==> src/rtl/ras.sv <==
// Return address stack for the front-end branch predictor.
//
// A circular stack of predicted return targets. Predicted calls push their return address, predicted
// returns pop, and the entry under the top pointer is presented as the predicted return target. The
// top pointer and occupancy form a checkpoint that the backend can restore on a flush. Only the
// pointer and occupancy are restored; the entries themselves are not.
//
// Ports:
//   CLK               clock
//   nRST              asynchronous active-low reset
//   link_valid        push request (predicted call)
//   link_pc           return address to push
//   ret_valid         pop request (predicted return)
//   ret_pc            entry under the top pointer (predicted return target)
//   ret_empty         occupancy is zero; qualifies ret_pc
//   ras_index         top pointer (checkpoint)
//   ras_count         occupancy 0..RAS_DEPTH (checkpoint)
//   update_valid      restore checkpoint; overrides push/pop in the same cycle
//   update_ras_index  top pointer to restore
//   update_ras_count  occupancy to restore
module ras #(
  parameter int unsigned RAS_DEPTH        = 8,
  parameter int unsigned LOG_RAS_DEPTH    = $clog2(RAS_DEPTH),
  parameter int unsigned RAS_TARGET_WIDTH = 14
) (
  input  logic                        CLK,
  input  logic                        nRST,
  input  logic                        link_valid,
  input  logic [RAS_TARGET_WIDTH-1:0] link_pc,
  input  logic                        ret_valid,
  output logic [RAS_TARGET_WIDTH-1:0] ret_pc,
  output logic                        ret_empty,
  output logic [LOG_RAS_DEPTH-1:0]    ras_index,
  output logic [LOG_RAS_DEPTH:0]      ras_count,
  input  logic                        update_valid,
  input  logic [LOG_RAS_DEPTH-1:0]    update_ras_index,
  input  logic [LOG_RAS_DEPTH:0]      update_ras_count
);

  localparam logic [LOG_RAS_DEPTH-1:0] PtrOne   = LOG_RAS_DEPTH'(1);
  localparam logic [LOG_RAS_DEPTH:0]   CntOne   = (LOG_RAS_DEPTH + 1)'(1);
  localparam logic [LOG_RAS_DEPTH:0]   DepthCnt = (LOG_RAS_DEPTH + 1)'(RAS_DEPTH);

  logic [RAS_TARGET_WIDTH-1:0] stack_q [RAS_DEPTH];
  logic [RAS_TARGET_WIDTH-1:0] stack_d [RAS_DEPTH];
  logic [LOG_RAS_DEPTH-1:0]    ptr_q, ptr_d;
  logic [LOG_RAS_DEPTH:0]      count_q, count_d;
  logic [LOG_RAS_DEPTH-1:0]    ptr_inc, ptr_dec;

  // Pointer wraps naturally at the power-of-two depth.
  assign ptr_inc = ptr_q + PtrOne;
  assign ptr_dec = ptr_q - PtrOne;

  always_comb begin
    stack_d = stack_q;
    ptr_d   = ptr_q;
    count_d = count_q;
    if (update_valid) begin
      ptr_d   = update_ras_index;
      count_d = update_ras_count;
    end else begin
      unique case ({link_valid, ret_valid})
        2'b10: begin
          // On overflow the oldest entry is overwritten; occupancy saturates.
          ptr_d          = ptr_inc;
          stack_d[ptr_inc] = link_pc;
          count_d        = (count_q == DepthCnt) ? count_q : count_q + CntOne;
        end
        2'b01: begin
          // Underflow still moves the pointer; ret_empty marks ret_pc as stale.
          ptr_d   = ptr_dec;
          count_d = (count_q == '0) ? count_q : count_q - CntOne;
        end
        2'b11: begin
          // Coroutine jump: replace the top in place.
          stack_d[ptr_q] = link_pc;
          count_d        = (count_q == '0) ? CntOne : count_q;
        end
        default: ;
      endcase
    end
  end

  always_ff @(posedge CLK or negedge nRST) begin
    if (!nRST) begin
      for (int i = 0; i < RAS_DEPTH; i++) begin
        stack_q[i] <= '0;
      end
      ptr_q   <= '0;
      count_q <= '0;
    end else begin
      stack_q <= stack_d;
      ptr_q   <= ptr_d;
      count_q <= count_d;
    end
  end

  assign ret_pc    = stack_q[ptr_q];
  assign ras_index = ptr_q;
  assign ras_count = count_q;
  assign ret_empty = (count_q == '0);

endmodule
==> config.mk <==
export PLATFORM = asap7
export DESIGN_NAME = ras
export DESIGN_NICKNAME = d
export VERILOG_FILES = /design/src/rtl/ras.sv
export SDC_FILE = /design/constraint.sdc
export NUM_CORES = 1
export LEC_CHECK = 0
export ABC_CLOCK_PERIOD_IN_PS = 250
export BUFFER_PORTS_ARGS = -buffer_cell BUFx2_ASAP7_75t_R
export CAP_MARGIN = 20
export CORE_UTILIZATION = 53
export CORNER = BC
export CTS_CLUSTER_SIZE = 12
export DETAILED_ROUTE_END_ITERATION = 10
export GPL_TIMING_DRIVEN = 1
export PLACE_DENSITY = 0.76
export SKIP_CTS_REPAIR_TIMING = 1
export SLEW_MARGIN = 20
export SYNTH_ARGS = -nofsm -noshare
export SYNTH_HDL_FRONTEND = slang
export SYNTH_SLANG_ARGS = --single-unit
==> constraint.sdc <==
# times in ps, capacitances in fF
create_clock -name CLK -period 250 [get_ports CLK]
set_clock_uncertainty 15 [all_clocks]
set_input_delay 25 -clock CLK [delete_from_list [all_inputs] [get_ports CLK]]
set_output_delay 25 -clock CLK [all_outputs]
set_load 1 [all_outputs]
==> After elaboration in Yosys (flattened, before gate mapping) <==
Index checks and enable logic that the tools add are counted.
Widths: inputs -> output; s select.
{ "op_classes": {"mux": 17, "order_cmp": 4, "bitwise": 3, "n_eq_ne": 7, "n_reduce_logical": 8, "add_sub_neg": 4} }
{ "ops": {"columns": ["op", "count"], "rows": [
  ["$bwmux 112", 2],
  ["$pmux 112 s2", 1],
  ["$demux 14 s3", 2],
  ["$mux 14", 4],
  ["$bmux 14 s3", 1],
  ["$mux 4", 4],
  ["$pmux 4 s3", 1],
  ["$ne 3x3->1 const B", 3],
  ["$ge 4x4->1 const B", 2],
  ["$lt 4x1->1 const B", 2],
  ["$not 3->4", 2],
  ["$pmux 3 s2", 1],
  ["$add 4x1->4 const B", 1],
  ["$eq 2x2->1 const B", 2],
  ["$eq 4x4->1 const B", 1],
  ["$logic_not 4->1", 1],
  ["$reduce_and 4->1", 1],
  ["$reduce_bool 4->1", 1],
  ["$sub 4x1->4 const B", 1],
  ["$add 3x1->3 const B", 1],
  ["$mux 3", 1],
  ["$reduce_bool 3->1", 1],
  ["$sub 3x1->3 const B", 1],
  ["$eq 2x1->1 const B", 1],
  ["4 further kinds", 5]
]} }
{ "word_totals": {"in_bits": 26, "output_inout_bits": 22, "reg_bits": 119} }

==> Depth between registers and ports, before layout <==
Gate-level depths: netlist of the first run.
{ "depth": {"word_depth": 8, "mapped_depth": 9, "ltp_nobuf": 9} }

==> Least setup slack after synthesis of the first run <==
No wires, ideal clock.
{ "synth_path": {"path_kind": "register to register", "from": "register count_q[0], in the netlist ras_count[0]", "to": "register count_q[1], in the netlist ras_count[1]", "synth_period_minus_slack_ps": 215.0, "setup_time_ps": 14.8, "path_buffers": 2, "path_stages_with_launch": 8, "t_arrival_ps": 185.2, "setup_slack_ps": 35.0, "cell_sequence": "DFFASRHQNx1 -> AND4x1 -> BUFx6f -> OR3x1 -> OA211x2 -> BUFx6f -> AOI211x1 -> AO222x2"} }
{ "synth_via": {"elab_cells_between_ends": 12, "cone_classes": "add/sub: 2; eq/ne: 4; mux: 4; reduce/logical: 2"} }
{ "synth_lines": {"columns": ["item", "line", "rtl"], "rows": [
  ["start, declared", "47", "logic [LOG_RAS_DEPTH:0] count_q, count_d;"],
  ["start signal, assigned", "94", "count_q <= count_d;"],
  ["$logic_not 4->1 *", null, null],
  ["named net ret_empty", "32", "output logic ret_empty,"],
  ["$ne 3x3->1 (no source line)", null, null],
  ["$reduce_and 4->1 (no source line) *", null, null]
]} }
The timed path passes the listed nets; every way through them passes the cells marked *. The select of a mux whose other input is x is not followed.
A chain may end at the register's enable or synchronous reset.

==> Final worst setup path of the first run <==
{ "layout_path": {"from": "register ptr_q[1], in the netlist ras_index[1]", "to": "output ret_pc[9]"} }
{ "layout_via": {"elab_chain_cells": 4} }
{ "layout_rtl": {"columns": ["item", "line", "rtl"], "rows": [
  ["start, declared", "46", "logic [LOG_RAS_DEPTH-1:0] ptr_q, ptr_d;"],
  ["start signal, assigned", "93", "ptr_q <= ptr_d;"],
  ["$not 3->4 (implied by the code)", "98", "assign ret_pc = stack_q[ptr_q];"],
  ["$bmux 14 s3", "98", null],
  ["$mux 14 (implied by the code) (2 in a row)", "98", null],
  ["end, declared", "31", "output logic [RAS_TARGET_WIDTH-1:0] ret_pc,"]
]} }
No other way between the ends. The select of a mux whose other input is x is not followed.

==> metrics.txt, run 1 <==
FMAX=3410 MHz; mean post-synth cell area=0.156 µm²; RSZ-0062 raised after global routing=yes; GRT busiest layer=M2; Tot GR Track Use=0.108; worst hold stages=4; total design power=~3.6 mW; R2R Path Start=ras_index[0]; worst r2r path cells=8; # DRC=0; Post-Synthesis Cells=590; slew margin rel.=0.773; Final min period=293 ps; kind of critical path=register to output pin; Hold Path End=ras_index[1]; I/O Pins=48; worst vdd ir=8610 µV; total CTS buffers=17; Vias per Instance=7.03; Seq cells post-synth=119; hold slack=around 4.2 ps; 1st-iter DRT viols=about 160; leak pwr=62.2 nW; fraction of layout cells with a size suffix above 1=0.472; GR Overflow Total=0; synth warn=1; final WL=2070 µm; Num Clock Sinks=119; part of the Yosys area used for sequential elements=0.490; DR pass1 iterations=4; HPWL Detailed=1380 µm; vias in the first global route=5845; Avg WL per Cell=2.14 µm; dpl cells=842; failing checks=negative setup slack; Clock transition at path regs=a little over 10 ps; Worst Hold Launch=update_valid; R2R Path End=stack_q[1]; routability cong.=around 0.56; Post-DRT Antenna Nets=0; pwr/cell area=approximately 31000 nW/µm²; worst slew pin tran=72.7 ps; crit share post-route=1.17; asr flop ratio synth=1.00; # port buffers=47; Worst Setup Slack, final=-43.4 ps; Syn Std Cell Area=92.1 µm²; Post-Layout Cell Count=969; Most used DFF post-synth=DFFASRHQNx1; CTS tree=done; Skew-Pair Late Insertion Delay=61 ps; Initial Utilization=0.542; Critical Path AT=253 ps; DIE AREA=about 230 µm²; Root Driver=BUFx4; largest net degree at the start of global routing=37; max-slew violation count=0; Die W=15.2 µm; CP dominant cell by count=BUFx2; # Max-Cap Violations=0; CTS H-tree lvls=4; total inserted antenna cells=0; slowest cell on the critical path=DFFASRHQNx1; Req. time, crit path=210 ps; # rows=48; core area=170 µm²; Critical Path Source Type=register; final setup fails=14; critical path peak fanout=8; GR Layer Usage M2=0.262; GRT M4 Usage=0.0352; pre-CTS setup slack=11.4 ps; Synth cell types=31; M3 usage=0.213; Die Y=15.2 µm; final core utilization=0.679; Vias=6816; HP Class=input pin to register; clk buf depth=2; status=finished, violations left; Final Hold Vio Count=0; area delta synth->final=25.3%; Setup crit end kind=output pin; Crit path largest cell delay=58 ps; first-pass GRT wire length=roughly 3100 µm; Final nets=887; Cell Chain, Critical Path=BUFx3 -> NAND2x2 -> BUFx2 -> OA222x2 -> AND2x2 -> AOI21x1 -> BUFx2; R2R Setup Slk=roughly 2.0 ps
## cell usage after synthesis (2+ instances only)
cell type | count | area share
AND2x2 | 36 | 0.034
AND4x1 | 2 | 0.0022
AO211x2 | 2 | 0.0051
AO21x1 | 49 | 0.047
AOI211x1 | 3 | 0.0057
AOI21x1 | 12 | 0.015
BUFx12f | 4 | 0.011
BUFx2 | 16 | 0.013
BUFx3 | 13 | 0.012
BUFx6f | 12 | 0.019
DFFASRHQNx1 | 119 | 0.49
INVx1 | 13 | 0.0062
NAND2x1 | 103 | 0.098
NOR2x1 | 20 | 0.019
OA211x2 | 10 | 0.013
OA21x2 | 122 | 0.14
OA222x2 | 11 | 0.021
OA22x2 | 8 | 0.013
OR2x2 | 2 | 0.0019
OR3x1 | 18 | 0.017
XNOR2x2 | 5 | 0.0087
## state kept, by name (all words and copies together) (netlist names)
register and count:
ras_index 3, ras_count 4, stack_q 112
## through the flow
step	cell area [µm²]	setup TNS, ps
after global routing	115	-649
after detailed placement	102	0
after floorplan	97.3	0
after CTS	108	-671
after global placement	102	0
final	115	-533
## kinds of logic after synthesis
logic type | synth area share
xor gates and xnor gates | 0.0123
DFF | 0.490
and+or+nand+nor | 0.175
adders and majority gates | 0.00222
AOI/OAI and AO/OA | 0.258
buffers and inverters | 0.0622
other | 0.000475
## worst max-delay path, delay by kind of cell, from the launching register on
kind / cells / cell delay, ps
buffers and inverters: 3 / 64
flip-flops: 1 / 58
AND/OR/NAND/NOR: 2 / 33
AO/OA/AOI/OAI: 2 / 35
## cells in the final DEF (no fill, tap or decap), types with 3 or more instances in the layout
master,n
BUFx10,16
BUFx6f,15
XNOR2x2,5
INVx1,13
BUFx8,3
AO21x1,49
NOR2x1,20
NAND2x1,100
OA222x2,11
TIEHIx1,119
OR3x1,18
AND2x2,34
NAND2x2,3
AOI211x1,3
OA21x2,122
INVx3,5
BUFx2,126
OA22x2,8
DFFASRHQNx1,119
BUFx3,40
BUFx12,3
OA211x2,10
AOI21x1,12
## report_power, final
part	internal (mW)	total, mW	switching, mW
clock network	0.541	0.842	0.301
logic	0.821	1.32	0.496
registers	1.22	1.47	0.253
## per-layer routing
metal	vias to the layer above	wire length, µm
M7	-	0
M2	3809	720
M5	0	25
M3	533	1060
M1	2442	-
M4	32	268
M6	0	0
## how the worst max path moves through the flow
stage | start | end | slack [ps] | cells after the start
floorplan | ras_count[0] | ras_count[1] | 35 | 7
global placement | ras_index[0] | stack_q[105] | 14 | 7
detailed placement | ras_index[0] | stack_q[102] | 11 | 8
CTS | ras_index[0] | ret_pc[5] | -53 | 7
global route | ras_index[1] | ret_pc[9] | -51 | 7
finish | ras_index[1] | ret_pc[9] | -43 | 7
## layout make-up
type,count,area [µm²]
Tie cell,119,5.21
Inverter,14,0.642
Clock buffer,27,4.88
Clock inverter,5,0.394
Multi-Input combinational cell,411,41.6
Sequential cell,119,45.1
Fill cell,845,54.6
Tap cell,96,2.80
Timing Repair Buffer,178,14.8
Note: power is estimated with default switching activity, not from simulation.
==> run 2, diff against run 1 <==
--- a/config.mk
+++ b/config.mk
@@ -5,15 +5,17 @@
 export SDC_FILE = /design/constraint.sdc
 export NUM_CORES = 1
 export LEC_CHECK = 0
-export ABC_CLOCK_PERIOD_IN_PS = 250
+export ABC_CLOCK_PERIOD_IN_PS = 283
 export BUFFER_PORTS_ARGS = -buffer_cell BUFx2_ASAP7_75t_R
 export CAP_MARGIN = 20
-export CORE_UTILIZATION = 53
+export CELL_PAD_IN_SITES_DETAIL_PLACEMENT = 1
+export CELL_PAD_IN_SITES_GLOBAL_PLACEMENT = 1
+export CORE_UTILIZATION = 50
 export CORNER = BC
 export CTS_CLUSTER_SIZE = 12
 export DETAILED_ROUTE_END_ITERATION = 10
 export GPL_TIMING_DRIVEN = 1
-export PLACE_DENSITY = 0.76
+export PLACE_DENSITY = 0.84
 export SKIP_CTS_REPAIR_TIMING = 1
 export SLEW_MARGIN = 20
 export SYNTH_ARGS = -nofsm -noshare
==> constraint.sdc (replaced) <==
# times in ps, capacitances in fF
create_clock -name CLK -period 283 [get_ports CLK]
set_clock_uncertainty 15 [all_clocks]
set_input_delay 28.3 -clock CLK [delete_from_list [all_inputs] [get_ports CLK]]
set_output_delay 28.3 -clock CLK [all_outputs]
set_load 1 [all_outputs]
==> run 2 against run 1 <==
The flow still finishes with violations (negative setup slack). Critical path depth grew 2. Design area grew 1.2%. Sequential cell count is the same. Die area grew 5.2%. Hold slack gained 1.1 ps. Sequential share of layout area shrank 0.47 points. Largest cell class unchanged.
==> metrics.txt, run 2 (synthesized netlist as in run 1, its figures left out) <==
Die Y=15.6 µm; GR Overflow Total=0; failing checks=negative setup slack; Final Hold Vio Count=0; I/O Pins=48; total inserted antenna cells=0; Final nets=~900; vias in the first global route=6074; Setup crit end kind=output pin; Tot GR Track Use=0.111; # Max-Cap Violations=0; total CTS buffers=17; CTS tree=done; slew margin rel.=0.750; Req. time, crit path=~240 ps; Avg WL per Cell=2.60 µm; worst slew pin tran=80.2 ps; FMAX=3410 MHz; DIE AREA=roughly 240 µm²; Vias per Instance=7.35; Vias=7141; leak pwr=~63 nW; # rows=49; Post-DRT Antenna Nets=0; Critical Path AT=250 ps; routability cong.=0.550; RSZ-0062 raised after global routing=yes; pwr/cell area=around 28000 nW/µm²; largest net degree at the start of global routing=between 40 and 50; Largest register FFs=~110; 1st-iter DRT viols=186; crit share post-route=1.04; pre-CTS setup slack=33.4 ps; total design power=roughly 3.3 mW; DR pass1 iterations=3; worst vdd ir=6930 µV; status=finished, violations left; hold slack=5.30 ps; Register Area=45.1 µm²; core area=179 µm²; Die W=15.6 µm; multi-input combinational cell area=41.7 µm²; area delta synth->final=26.8%; HP Class=input pin to register; critical path peak fanout=6; final setup fails=13; # DRC=0; Fill cells=roughly 1300; Skew-Pair Late Insertion Delay=60 ps; HPWL Detailed=1440 µm; final WL=2530 µm; Clock transition at path regs=11 ps; most frequent cells in the layout=OA21x2, BUFx2, DFFASRHQNx1, TIEHIx1, NAND2x1; Root Driver=BUFx4; max-slew violation count=0; dpl cells=836; clk buf depth=2; # port buffers=47; first-pass GRT wire length=3410 µm; kind of critical path=register to output pin; Final min period=293 ps; CTS H-tree lvls=4; Num Clock Sinks=119; Initial Utilization=0.516; fraction of layout cells with a size suffix above 1=0.471; setup TNS=-86.0 ps; Worst Setup Slack, final=-10.2 ps; Critical Path Source Type=register; Post-Layout Cell Count=972; most flop-heavy register=stack_q
-- run 2: metal layers --
layer  up-vias  routed length, µm  GRT usage  share of wire
M7           -                  0          0              0
M6           0                  0          0              0
M5           0                 45     0.0188          0.018
M4          42                272     0.0297           0.11
M3         527               1350      0.232           0.53
M2        4121                866      0.260           0.34
M1        2451                  -          -              -
-- run 2: area by class of cell --
| class | count | share of cell area |
|---|---|---|
| clock buffer | 27 | 0.0459 |
| inverter | 14 | 0.00599 |
| multi-input combinational | 412 | 0.357 |
| sequential | 119 | 0.386 |
| tap | 98 | 0.0245 |
| tie | 119 | 0.0445 |
| timing repair buffer | 182 | 0.136 |
| timing repair inverter | 1 | 0.000374 |
-- run 2: final timing paths --
kind | cells after the start | startpoint | endpoint | slack [ps]
max | 9 | ras_index[1] | ret_pc[4] | -10
min | 4 | link_pc[2] | stack_q[86] | 5
max reg2reg | 8 | ras_index[0] | stack_q[89] | 17
min reg2reg | 2 | stack_q[35] | stack_q[35] | 33
max in group asynchronous | 6 | nRST | stack_q[99] | 176
min in group asynchronous | 5 | nRST | stack_q[47] | 8
-- run 2: per-stage QoR --
step | instance area [µm²] | util
after floorplan | 97.3 | -
after global placement | 101 | 0.568
after detailed placement | 101 | 0.568
after CTS | 107 | 0.598
after global routing | 117 | 0.654
final | 117 | 0.654
-- run 2: where the power goes --
part / internal [mW] / switching [mW]
sequential: 1.08 / 0.230
combinational: 0.757 / 0.475
clock: 0.526 / 0.254
total: 2.36 / 0.958
-- run 2: critical path: stages (launching register included) --
cell         delay, ps
DFFASRHQNx1         45
BUFx6f              21
BUFx12f             16
BUFx6f              14
AND2x4              12
AO21x1              15
OA211x2             22
OA21x2              14
AOI21x1             10
BUFx3               15
==> run 3, diff against run 2 <==
--- a/config.mk
+++ b/config.mk
@@ -8,14 +8,12 @@
 export ABC_CLOCK_PERIOD_IN_PS = 283
 export BUFFER_PORTS_ARGS = -buffer_cell BUFx2_ASAP7_75t_R
 export CAP_MARGIN = 20
-export CELL_PAD_IN_SITES_DETAIL_PLACEMENT = 1
-export CELL_PAD_IN_SITES_GLOBAL_PLACEMENT = 1
-export CORE_UTILIZATION = 50
+export CORE_UTILIZATION = 53
 export CORNER = BC
 export CTS_CLUSTER_SIZE = 12
 export DETAILED_ROUTE_END_ITERATION = 10
 export GPL_TIMING_DRIVEN = 1
-export PLACE_DENSITY = 0.84
+export PLACE_DENSITY = 0.76
 export SKIP_CTS_REPAIR_TIMING = 1
 export SLEW_MARGIN = 20
 export SYNTH_ARGS = -nofsm -noshare
==> run 3 against run 2 <==
The run still ends with negative setup slack unresolved. Sequential share of layout area rose by 0.62 points. Power fell by 2.6%. Register-to-register slack improved by 7 ps. Clock-buffer cell count did not move. Hold slack got worse by 3.8 ps. Fmax fell by 0.59%. Critical path depth fell by 1. Largest power group unchanged. Combinational power fell by 5%. Critical endpoint is now ret_pc[10]. Clock power fell by 3.3%. Global-route usage fell by 0.29 points. Cell count fell by 0.62%. Highest routed layer unchanged.
==> metrics.txt, run 3 (synthesized netlist as in run 1, its figures left out) <==
# rows=48; total inserted antenna cells=0; slew margin rel.=0.559; I/O Pins=48; clk buf depth=2; # DRC=0; HP Class=input pin to asynchronous set/reset pin; # port buffers=47; Bufs and invs on worst path=3; slowest cell on the critical path=DFFASRHQNx1; 1st-iter DRT viols=between 200 and 250; commonest non-fill, non-tap cell in the layout=BUFx2; Setup crit end kind=output pin; Final nets=884; total CTS buffers=17; crit share post-route=1.04; Initial Utilization=0.542; status=finished, violations left; FMAX=approximately 3400 MHz; Skew-Pair Late Insertion Delay=61 ps; Vias per Instance=7.11; setup TNS=-111 ps; Avg WL per Cell=2.19 µm; area delta synth->final=24.8%; Die W=15.2 µm; Root Driver=BUFx4; fraction of layout cells with a size suffix above 1=0.470; most frequent cells in the layout=BUFx2, OA21x2, DFFASRHQNx1, TIEHIx1, NAND2x1; DIE AREA=~230 µm²; Critical Path Source Type=register; RSZ-0062 raised after global routing=yes; total design power=3.23 mW; final setup fails=14; Largest register FFs=112; most flop-heavy register=stack_q; Fill cells=859; first-pass GRT wire length=3130 µm; HPWL Detailed=1310 µm; kind of critical path=register to output pin; Post-DRT Antenna Nets=0; GRT busiest layer=M2; Num Clock Sinks=roughly 120; Vias=6871; routability cong.=0.574; Crit path largest cell delay=53 ps; failing checks=negative setup slack; Cell Chain, Critical Path=BUFx10 -> BUFx4f -> AND2x2 -> AO21x1 -> OA211x2 -> OA21x2 -> NOR2x1 -> BUFx2; # Max-Cap Violations=0; Clock transition at path regs=11 ps; Worst Setup Slack, final=-12.0 ps; worst slew pin tran=141 ps; Top Family by Delay on Critical Path=buffers and inverters; CTS tree=done; final WL=between 2000 and 2500 µm; largest net degree at the start of global routing=about 60; Final Hold Vio Count=0; Req. time, crit path=240 ps; GR Overflow Total=0; Tot GR Track Use=0.108; pwr/cell area=roughly 28000 nW/µm²; DR pass1 iterations=4; Critical Path AT=252 ps; GR Layer Usage M2=0.258; Final min period=295 ps; CTS H-tree lvls=4; M3 usage=0.217; vias in the first global route=~5900; Die Y=15.2 µm; worst vdd ir=between 6000 and 7000 µV; core area=170 µm²; critical path peak fanout=7; GRT M4 Usage=0.0328; leak pwr=61.4 nW; max-slew violation count=0
-- run 3: per-stage QoR --
stage / cell area (µm²) / utilization / worst slack, ps / hold slack, ps / std cells
floorplan: 97.3 / - / 68.0 / -3.60 / 708
global placement: 101 / 0.594 / 37.8 / 28.7 / 831
detailed placement: 101 / 0.594 / 35.3 / 29.3 / 831
CTS: 106 / 0.626 / -27.6 / -35.7 / 863
global route: 115 / 0.676 / -18.8 / 0.157 / 966
finish: 115 / 0.676 / -12.0 / 1.50 / 966
-- run 3: area by class of cell --
class                   count  area (µm²)  share of cell area
flip-flops and latches    119        45.1               0.392
clock inverters             5       0.379             0.00330
well taps                  96        2.80              0.0243
inverters                  14       0.642             0.00558
multi-input cells         411        41.6               0.361
tie cells                 119        5.21              0.0453
repair buffers            175        14.3               0.125
clock buffers              27        4.99              0.0434
-- run 3: final timing paths --
kind,startpoint,endpoint,slack (ps),depth (start not counted)
worst min-delay path,nRST,stack_q[98],1,5
worst max register to register,ras_index[0],stack_q[79],24,9
max in group asynchronous,nRST,stack_q[73],201,5
worst max-delay path,ras_index[1],ret_pc[10],-12,8
min in group CLK,link_pc[13],stack_q[111],2,4
worst min register to register,stack_q[1],stack_q[1],33,2
-- run 3: power breakdown --
part	internal [mW]	leakage, nW	switching, mW
clock network	0.489	4.89	0.265
registers	1.08	14.7	0.228
logic	0.728	41.8	0.443
-- run 3: routing by layer --
metal	part of all wire	vias to the layer above	routed length [µm]
M1	-	2437	-
M7	0	-	0
M4	0.12	37	244
M5	0.013	0	27
M2	0.36	3881	761
M6	0	0	0
M3	0.51	516	1080
-- run 3: worst register-to-register path, stage by stage, from the launching register on --
cell         delay [ps]
DFFASRHQNx1          52
BUFx10               24
INVx1                14
BUFx6f               20
OR3x1                30
AO211x2              19
BUFx6f               24
NAND2x1              18
OA21x2               17
BUFx2                13
